<file path="src/rtl/seq_det_param.sv">
// Parameterised serial pattern detector with programmable length, overlap mode and saturating match counter.
// Compile-time option SEQ_DET_MOORE_EN selects a registered (Moore) match output; default is Mealy.
module seq_det_param #(
  parameter int unsigned PAT_LEN = 8,
  parameter int unsigned CNT_W   = 8,
  parameter int unsigned OVERLAP = 1
) (
  input  logic                           clk,
  input  logic                           rst_b,
  input  logic                           en,
  input  logic                           load,
  input  logic [PAT_LEN-1:0]             pat_in,
  input  logic [$clog2(PAT_LEN+1)-1:0]   len_in,
  input  logic                           din,
  input  logic                           din_vld,
  input  logic                           clr_cnt,
  output logic                           match,
  output logic [CNT_W-1:0]               match_cnt,
  output logic                           cnt_sat,
  output logic [1:0]                     state
);

  localparam int unsigned LW = $clog2(PAT_LEN + 1);

  typedef enum logic [1:0] {
    IDLE = 2'b00,
    FILL = 2'b01,
    RUN  = 2'b10
  } state_e;

  state_e             cur, nxt;
  logic [PAT_LEN-1:0] window, pat_reg, shifted, mask;
  logic [LW-1:0]      fill, len_reg, len_eff, fill_inc;
  logic               accept, hit;

  assign accept  = en & din_vld & ~load;
  assign shifted = {window[PAT_LEN-2:0], din};

  always_comb begin
    len_eff = len_in;
    if (len_in == '0)
      len_eff = LW'(1);
    else if (len_in > LW'(PAT_LEN))
      len_eff = LW'(PAT_LEN);
  end

  // fill saturates at PAT_LEN, so (fill_inc >= len) is equivalent to (fill+1 >= len)
  assign fill_inc = (fill == LW'(PAT_LEN)) ? fill : fill + 1'b1;

  always_comb begin
    mask = '0;
    for (int unsigned i = 0; i < PAT_LEN; i++)
      mask[i] = (i < 32'(len_reg));
  end

  assign hit = accept && (fill_inc >= len_reg) && (((shifted ^ pat_reg) & mask) == '0);

  always_comb begin
    nxt = cur;
    if (!en)
      nxt = IDLE;
    else if (load)
      nxt = FILL;
    else if (hit)
      nxt = (OVERLAP != 0) ? RUN : FILL;
    else if (accept)
      nxt = (fill_inc >= len_reg) ? RUN : FILL;
    else if (cur == IDLE)
      nxt = FILL;
  end

  always_ff @(posedge clk or negedge rst_b) begin
    if (!rst_b)
      cur <= IDLE;
    else
      cur <= nxt;
  end

  always_ff @(posedge clk or negedge rst_b) begin
    if (!rst_b) begin
      window  <= '0;
      fill    <= '0;
      pat_reg <= '0;
      len_reg <= LW'(PAT_LEN);
    end else begin
      if (load) begin
        pat_reg <= pat_in;
        len_reg <= len_eff;
      end
      if (!en || load) begin
        window <= '0;
        fill   <= '0;
      end else if (accept) begin
        window <= shifted;
        // non-overlapping hit restarts the fill count so no matched bit is reused
        fill   <= (hit && OVERLAP == 0) ? '0 : fill_inc;
      end
    end
  end

`ifdef SEQ_DET_MOORE_EN
  logic match_r;

  always_ff @(posedge clk or negedge rst_b) begin
    if (!rst_b)
      match_r <= 1'b0;
    else
      match_r <= hit;
  end

  assign match = match_r & en;
`else
  assign match = hit;
`endif

  always_ff @(posedge clk or negedge rst_b) begin
    if (!rst_b)
      match_cnt <= '0;
    else if (clr_cnt)
      match_cnt <= '0;
    else if (match && !(&match_cnt))
      match_cnt <= match_cnt + 1'b1;
  end

  assign cnt_sat = &match_cnt;
  assign state   = cur;

endmodule

</file>
<file path="config.mk">
export PLATFORM = ihp-sg13g2
export DESIGN_NAME = seq_det_param
export DESIGN_NICKNAME = d
export VERILOG_FILES = /design/src/rtl/seq_det_param.sv
export SDC_FILE = /design/constraint.sdc
export NUM_CORES = 1
export LEC_CHECK = 0
export ABC_CLOCK_PERIOD_IN_PS = 3290
export BUFFER_PORTS_ARGS = -buffer_cell sg13g2_buf_2
export CORE_MARGIN = 20
export CORE_UTILIZATION = 35
export CTS_CLUSTER_DIAMETER = 80
export DETAILED_ROUTE_END_ITERATION = 8
export SLEW_MARGIN = 20
export SYNTH_ARGS = -nofsm -noshare
export SYNTH_HDL_FRONTEND = slang
export SYNTH_SLANG_ARGS = --single-unit
</file>
<file path="constraint.sdc">
create_clock -name clk -period 3.29 [get_ports clk]
set_input_delay 0.1645 -clock clk [delete_from_list [all_inputs] [get_ports clk]]
set_output_delay 0.1645 -clock clk [all_outputs]
set_load 0.1 [all_outputs]
</file>
==> results of run 1 <==
where the power goes:
group / switching [mW] / internal, mW / total, mW
Sequential: 0.00965 / 0.557 / 0.567
Clock: 0.0976 / 0.106 / 0.204
Combinational: 0.0349 / 0.0283 / 0.0632
worst register-to-register path: cells and delay by family (launching register included):
| kind | cells | stage delay [ns] |
|---|---|---|
| mux | 1 | 0.19 |
| compound gates | 2 | 0.18 |
| flops | 1 | 0.24 |
| simple gates | 4 | 0.91 |
cell type report:
class | count | area [um2] | share of cell area, %
clock buffers | 9 | 131 | 3.59
clock inverters | 7 | 38.1 | 1.05
inverters | 15 | 83.5 | 2.30
multi-input cells | 135 | 1420 | 39.1
flip-flops and latches | 33 | 1620 | 44.5
repair buffers | 40 | 345 | 9.49
cells by family (layout without fill, tap and decap cells):
logic type,after synthesis,count (layout),synth area share (%)
compound gates,37,37,11.6
flops,33,33,50.7
xor+xnor,13,13,5.92
simple gates,73,73,20.3
mux,12,12,6.83
buf+inv,21,71,4.72
through the flow:
step                total power, mW  utilization [%]
floorplan                     0.612                -
global placement              0.635             40.2
detailed placement            0.636             40.2
CTS                           0.839             42.2
global route                  0.864             42.2
finish                        0.834             42.2
worst paths after layout:
| path | start | to | slack (ns) | cells after the start |
|---|---|---|---|---|
| worst max-delay path | len_reg[1] | match | 1.43 | 7 |
| max in group asynchronous | rst_b | state[0] | 2.60 | 3 |
| worst min register to register | state[0] | state[0] | 0.28 | 2 |
| worst max register to register | len_reg[1] | match_cnt[3] | 1.66 | 7 |
| min in group asynchronous | rst_b | pat_reg[4] | 0.16 | 1 |
| worst min-delay path | clr_cnt | match_cnt[7] | 0.09 | 2 |
synthesized netlist by cell type, drive strengths merged:
cell    count  area [um2]
nand4       3        32.7
nand3       4        36.3
xnor2       3        43.5
nor2b       3        27.2
a21o        4        52.6
or2         2        18.1
o21ai      12         109
nor4        1        21.8
buf         6        67.1
nor2       16         116
a21oi      17         160
inv        15        83.5
and4        1        14.5
xor2       10         145
or4         3        43.5
a221oi      1        14.5
nand2b      4        36.3
mux2       12         218
dfrbpq     33        1620
a22oi       3        32.5
nor3        5        52.6
and2        3        27.2
nand2      26         192
or3         1        14.5
and3        1        12.7
routing by layer:
layer / share of wire [%] / GRT usage [%] / up-vias
Metal1: - / - / 761
Metal2: 51 / 10.9 / 604
Metal4: 1.8 / 0 / 2
Metal5: 0.037 / 0 / -
Metal3: 47 / 7.15 / 20
==> out/qor.csv, run 1 <==
stage,metric,value,unit
detailed_routing,routed wire length,5430,um
clock_tree,Num CTS Buffers,9,
detailed_routing,total number of vias,1387,
timing,RSZ-0062 raised after global routing,false,
flow_run,max cap viols,0,
pwr,Max IR drop VDD,0.00192,V
floorplanning,starting density of the core,37.0,%
cells_and_area,most frequent cells in the layout,"dfrbpq_1 (33), buf_2 (30), nand2_1 (25)",
clock_tree,CTS Root Cell,buf_4,
placement,pre-CTS WS,1.65,ns
detailed_routing,drc violations,0,
critical_path,WS Path Type,reg -> out,
detailed_routing,Final ANT Viol Nets,0,
detailed_routing,Vias/cell,5.80,
global_routing,first-pass GRT wire length,8520,um
detailed_routing,Metal4 routed WL,99,um
clock_tree,Resized cells post-CTS,0,
clock_tree,Post-CTS Setup Bufs,0,
timing,max-fanout violation count,0,
pwr,Static Leak,327,nW
global_routing,largest net degree at the start of global routing,9,
cells_and_area,"non-filler cells, final",239,
cells_and_area,Final nets,253,
pwr,P per Cell Area,229,nW/um2
run_status,status,"finished, final reports clean",
critical_path,crit end category,output port,
cells_and_area,fraction of layout cells with a size suffix above 1,19.2,%
clock_tree,hold buffer count at cts,0,
timing,Final period util,56.4,%
timing,FMAX,539,MHz
clock_tree,H-tree lvl count,3,
yosys,synth warn,1,
global_routing,grt ovf,0,
timing,hold_ws,0.0927,ns
floorplanning,CORE AREA,8620,um2
timing,setup_tns,0,ns
global_routing,vias in the first global route,1402,
critical_path,CP Cell Sequence,"nand2_1, a21oi_1, or4_1, a21oi_2, nand4_1, inv_2, buf_2",
yosys,post-synthesis cell area,3190,um2
timing,fin crit period,1.86,ns
critical_path,Worst Path Arrival,1.69,ns
timing,clock skew,0.00583,ns
clock_tree,TritonCTS clock tree,done,
global_routing,initial antenna violation count,0,
timing,Slew headroom,84.3,%
cells_and_area,FILL cells,533,
yosys,post-synth cell types,32,
timing,Setup-failing EPs final,0,
yosys,sequential area share after synthesis,50.7,%
yosys,syn nets,208,
critical_path,worst path required time,3.13,ns
timing,Worst-Margin Slew,0.393,ns
detailed_routing,DR pass1 iterations,4,
floorplanning,row cnt,24,
clock_tree,clock buffer depth,2,
critical_path,crit-path max FO,7,
critical_path,Top delay family on crit path,simple AND/OR/NAND/NOR gates,
placement,placed insts,223,
floorplanning,well-tap cell count,0,
critical_path,Worst Path Buf+Inv,2,
placement,dpl hpwl,4270,um
global_routing,gr usage total,4.39,%
placement,number of buffer cells added on primary ports,30,
detailed_routing,DR WL/cell,22.7,um
floorplanning,IO Count,31,
critical_path,Crit-path slowest cell,nand4_1,
cells_and_area,area grow syn2layout,14.0,%
clock_tree,clock sink total,33,
clock_tree,clock-pin slew on the worst setup and hold paths,0.04,ns
detailed_routing,DR iter-0 viols,84,
floorplanning,Die ar.,18300,um2
cells_and_area,diode count,0,
hold_path,worst min path class,in -> reg,
yosys,Syn Area/Cell,16.9,um2
clock_tree,worst skew pair latency,0.23,ns
cells_and_area,"most common cell after layout, fill and taps aside",dfrbpq_1,
yosys,Gate Count Post-Synth,189,
floorplanning,Die Width,135,um
placement,routability-driven placement congestion ratio,0.499,
placement,Placed Area,3470,um2
critical_path,Critical Path Start Type,register,
detailed_routing,WL Metal2,2780,um
cells_and_area,design area,3630,um2
timing,Fin. Hold Viols,0,
timing,Pins Over Slew Limit,0,
detailed_routing,Metal3 WL,2540,um
yosys,"flops & latches, synth",33,
floorplanning,die extent in y,135,um
critical_path,largest stage delay on the critical path,0.37,ns
timing,Worst Slack Setup Final,1.43,ns
(Power assumes the default switching activity.)
==> run 2, diff against run 1 <==
- ABC_CLOCK_PERIOD_IN_PS: 3290 -> 1800
- clock period: 3.29 -> 1.8 ns (I/O delays scaled with it)
==> run 2 against run 1 <==
Against the previous run:
- global-route usage is essentially flat
- routed wire length grew 1.1%
- worst hold slack got worse by 0.074 ns
- via count rose by 0.87%
- clock-buffer cell count stayed put
==> out/qor.csv, run 2 (synthesized netlist as in run 1, its figures left out) <==
stage,metric,value,unit
floorplanning,CORE AREA,8620,um2
clock_tree,Num CTS Buffers,9,
detailed_routing,Metal3 WL,2700,um
critical_path,Critical Path Start Type,register,
detailed_routing,total number of vias,1399,
critical_path,worst path required time,1.71,ns
timing,setup_tns,0,ns
timing,max-fanout violation count,0,
clock_tree,H-tree lvl count,3,
timing,Pins Over Slew Limit,0,
critical_path,WS Path Type,reg -> out,
clock_tree,Post-CTS Setup Bufs,0,
hold_path,worst min path class,in -> reg,
floorplanning,IO Count,31,
detailed_routing,Metal4 routed WL,60,um
detailed_routing,WL Metal2,2720,um
global_routing,first-pass GRT wire length,8630,um
detailed_routing,Vias/cell,5.83,
placement,number of buffer cells added on primary ports,30,
timing,Worst-Margin Slew,0.218,ns
critical_path,Worst Path Arrival,1.54,ns
run_status,status,"finished, final reports clean",
global_routing,largest net degree at the start of global routing,9,
detailed_routing,DR top layer,Metal4,
clock_tree,hold buffer count at cts,0,
detailed_routing,routed wire length,5490,um
detailed_routing,drc violations,0,
cells_and_area,"non-filler cells, final",240,
timing,Final period util,90.5,%
floorplanning,well-tap cell count,0,
global_routing,initial antenna violation count,0,
pwr,Static Leak,323,nW
floorplanning,Die ar.,18300,um2
timing,Fin. Hold Viols,0,
clock_tree,TritonCTS clock tree,done,
clock_tree,clock buffer depth,2,
cells_and_area,FILL cells,541,
clock_tree,worst skew pair latency,0.23,ns
timing,hold_ws,0.0192,ns
cells_and_area,fraction of layout cells with a size suffix above 1,19.2,%
timing,clock skew,0.00720,ns
clock_tree,clock-pin slew on the worst setup and hold paths,0.04,ns
detailed_routing,DR iter-0 viols,61,
cells_and_area,area grow syn2layout,14.2,%
global_routing,grt ovf,0,
clock_tree,clock sink total,33,
critical_path,FF-to-FF setup slack,0.32,ns
cells_and_area,diode count,0,
timing,FMAX,614,MHz
placement,Placed Area,3470,um2
timing,Slew headroom,91.3,%
clock_tree,Resized cells post-CTS,0,
placement,dpl hpwl,4230,um
pwr,Max IR drop VDD,0.00345,V
cells_and_area,most frequent cells in the layout,"dfrbpq_1 (33), buf_2 (30), nand2_1 (25)",
timing,RSZ-0062 raised after global routing,false,
detailed_routing,DR WL/cell,22.9,um
timing,fin crit period,1.63,ns
cells_and_area,"most common cell after layout, fill and taps aside",dfrbpq_1,
timing,Setup-failing EPs final,0,
critical_path,crit end category,output port,
global_routing,vias in the first global route,1462,
pwr,P per Cell Area,420,nW/um2
floorplanning,row cnt,24,
global_routing,gr usage total,4.40,%
flow_run,max cap viols,0,
floorplanning,die extent in y,135,um
placement,routability-driven placement congestion ratio,0.506,
detailed_routing,DR pass1 iterations,4,
floorplanning,Die Width,135,um
cells_and_area,design area,3640,um2
placement,placed insts,224,
detailed_routing,Final ANT Viol Nets,0,
critical_path,crit-path max FO,6,
clock_tree,CTS Root Cell,buf_4,
cells_and_area,Final nets,254,
floorplanning,starting density of the core,37.0,%
[run 2: worst max-delay path: stages (launching register included)]
cell	delay (ns)
dfrbpq_1	0.23
nand2b_1	0.14
nand2b_1	0.10
a22oi_1	0.11
nor2b_1	0.17
nand4_1	0.12
buf_1	0.15
inv_2	0.06
buf_2	0.22
[run 2: layout make-up]
class / count / area, um2 / area share, %
multi-input combinational: 135 / 1420 / 39.0
sequential: 33 / 1620 / 44.4
timing repair buffer: 41 / 352 / 9.67
inverter: 15 / 83.5 / 2.29
clock inverter: 7 / 38.1 / 1.05
clock buffer: 9 / 131 / 3.59
[run 2: path summary, 6_finish.rpt]
check / startpoint / endpoint / cells past startpoint
setup / recovery: len_reg[2] / match / 8
hold / removal: clr_cnt / match_cnt[7] / 2
setup reg to reg: len_reg[2] / match_cnt[3] / 8
hold reg to reg: state[0] / state[0] / 2
max in group asynchronous: rst_b / pat_reg[7] / 3
min in group asynchronous: rst_b / len_reg[3] / 1
[run 2: metal layers]
layer	global-route usage, %	vias up
Metal5	0	-
Metal4	0	0
Metal3	7.68	17
Metal2	10.2	615
Metal1	-	767
[run 2: where the power goes]
group	total [mW]	switching [mW]	internal, mW
logic	0.115	0.0637	0.0517
registers	1.03	0.0169	1.02
clock network	0.378	0.183	0.194
[run 2: through the flow]
step	total power [mW]	setup WS (ns)	util [%]
floorplan	1.12	0.0702	-
global route	1.59	0.0264	42.2
detailed placement	1.16	0.327	40.3
finish	1.53	0.170	42.2
CTS	1.54	0.164	42.2
global placement	1.16	0.341	40.3
==> run 3, diff against run 2 <==
- CORE_MARGIN: 20 -> 24
- HOLD_SLACK_MARGIN: default -> 0.06
==> run 3 against run 2 <==
Against the previous run:
- first-iteration DRC count increased by 54%
- sequential share of layout area decreased by 2.9 points
- sequential power about the same
- cell area increased by 6.9%
- clock power decreased by 1%
- fmax increased by 0.21%
- non-clock buffer count increased by 16
- routed wire length increased by 7.6%
- worst hold slack improved by 0.061 ns
- critical path type unchanged
==> out/qor.csv, run 3 (synthesized netlist as in run 1, its figures left out) <==
stage,metric,value,unit
placement,dpl hpwl,4480,um
cells_and_area,fraction of layout cells with a size suffix above 1,18.4,%
pwr,Static Leak,315,nW
global_routing,vias in the first global route,1485,
pwr,total power,1.54,mW
critical_path,Critical Path Start Type,register,
cells_and_area,"Core Util, Final",45.1,%
critical_path,crit-path max FO,8,
floorplanning,starting density of the core,37.0,%
global_routing,gr usage total,4.15,%
cells_and_area,most frequent cells in the layout,"dfrbpq_1 (33), buf_2 (30), nand2_1 (25)",
detailed_routing,Vias/cell,5.61,
timing,RSZ-0062 raised after global routing,false,
detailed_routing,DR pass1 iterations,4,
floorplanning,row cnt,24,
clock_tree,H-tree lvl count,3,
clock_tree,clock buffer depth,2,
timing,Worst Slack Setup Final,0.174,ns
detailed_routing,drc violations,0,
timing,Worst-Margin Slew,0.234,ns
placement,routability-driven placement congestion ratio,0.482,
critical_path,crit end category,output port,
floorplanning,die extent in y,143,um
timing,Pins Over Slew Limit,0,
placement,Placed Area,3470,um2
timing,max-fanout violation count,0,
critical_path,worst path required time,1.71,ns
critical_path,FF-to-FF setup slack,0.23,ns
timing,setup_tns,0,ns
clock_tree,clock-pin slew on the worst setup and hold paths,0.04,ns
floorplanning,Die Width,143,um
clock_tree,clock sink total,33,
placement,placed insts,224,
floorplanning,well-tap cell count,0,
timing,fin crit period,1.63,ns
cells_and_area,area grow syn2layout,22.1,%
timing,clock skew,0.00487,ns
floorplanning,CORE AREA,8620,um2
placement,pre-CTS WS,0.171,ns
clock_tree,CTS Root Cell,buf_4,
detailed_routing,DR WL/cell,23.1,um
clock_tree,Num CTS Buffers,9,
cells_and_area,FILL cells,528,
timing,Slew headroom,90.7,%
global_routing,largest net degree at the start of global routing,9,
global_routing,initial antenna violation count,0,
cells_and_area,Final nets,270,
critical_path,WS Path Type,reg -> out,
cells_and_area,diode count,0,
cells_and_area,"most common cell after layout, fill and taps aside",dfrbpq_1,
run_status,status,"finished, final reports clean",
pwr,P per Cell Area,396,nW/um2
critical_path,Worst Path Arrival,1.54,ns
clock_tree,worst skew pair latency,0.22,ns
detailed_routing,routed wire length,5910,um
detailed_routing,Final ANT Viol Nets,0,
floorplanning,Die ar.,20600,um2
placement,number of buffer cells added on primary ports,30,
pwr,Max IR drop VDD,0.00448,V
timing,Setup-failing EPs final,0,
detailed_routing,DR iter-0 viols,94,
timing,Final period util,90.4,%
global_routing,grt ovf,0,
floorplanning,IO Count,31,
hold_path,worst min path class,in -> async,
timing,Fin. Hold Viols,0,
global_routing,first-pass GRT wire length,9190,um
timing,FMAX,615,MHz
cells_and_area,"non-filler cells, final",256,
cells_and_area,FF+latch area,1620,um2
clock_tree,TritonCTS clock tree,done,
cells_and_area,design area,3890,um2
timing,hold_ws,0.0807,ns
cells_and_area,Multi-input gate area,1420,um2
detailed_routing,total number of vias,1435,
flow_run,max cap viols,0,
run 3: path summary, 6_finish.rpt:
check | from | to | depth (start not counted)
min in group clk | len_in[0] | len_reg[0] | 3
max in group asynchronous | rst_b | match_cnt[5] | 3
max | fill[1] | match | 8
min | rst_b | pat_reg[3] | 1
min reg2reg | state[0] | state[0] | 2
max reg2reg | fill[1] | match_cnt[2] | 9
run 3: per-layer routing:
metal,vias to the layer above,track usage (%),wire (um)
Metal1,792,-,-
Metal5,-,0,1
Metal2,619,9.85,3060
Metal3,22,7.05,2760
Metal4,2,0,73
run 3: where the power goes:
part,switching [mW],internal (mW)
Clock,0.179,0.194
Sequential,0.0176,1.02
Combinational,0.0661,0.0681
run 3: area by class of cell:
type	count	area share, %
sequential	33	41.5
multi-input combinational	135	36.5
timing repair buffer	57	15.5
clock buffer	9	3.36
inverter	15	2.14
clock inverter	7	0.979
run 3: timing repair:
item | CTS | global route
endpoints found under the hold margin | 14 | 0
gates resized for setup | 0 | 0
endpoints found under the setup margin | 0 | 1
setup buffers | 0 | 2
hold buffers | 14 | 0
run 3: worst max-delay path, stage by stage (launching register included):
cell      delay [ns]
dfrbpq_1        0.27
nand3_1         0.14
xnor2_1         0.17
and2_1          0.12
nor3_2          0.10
nand4_1         0.14
buf_4           0.12
inv_2           0.04
buf_2           0.22
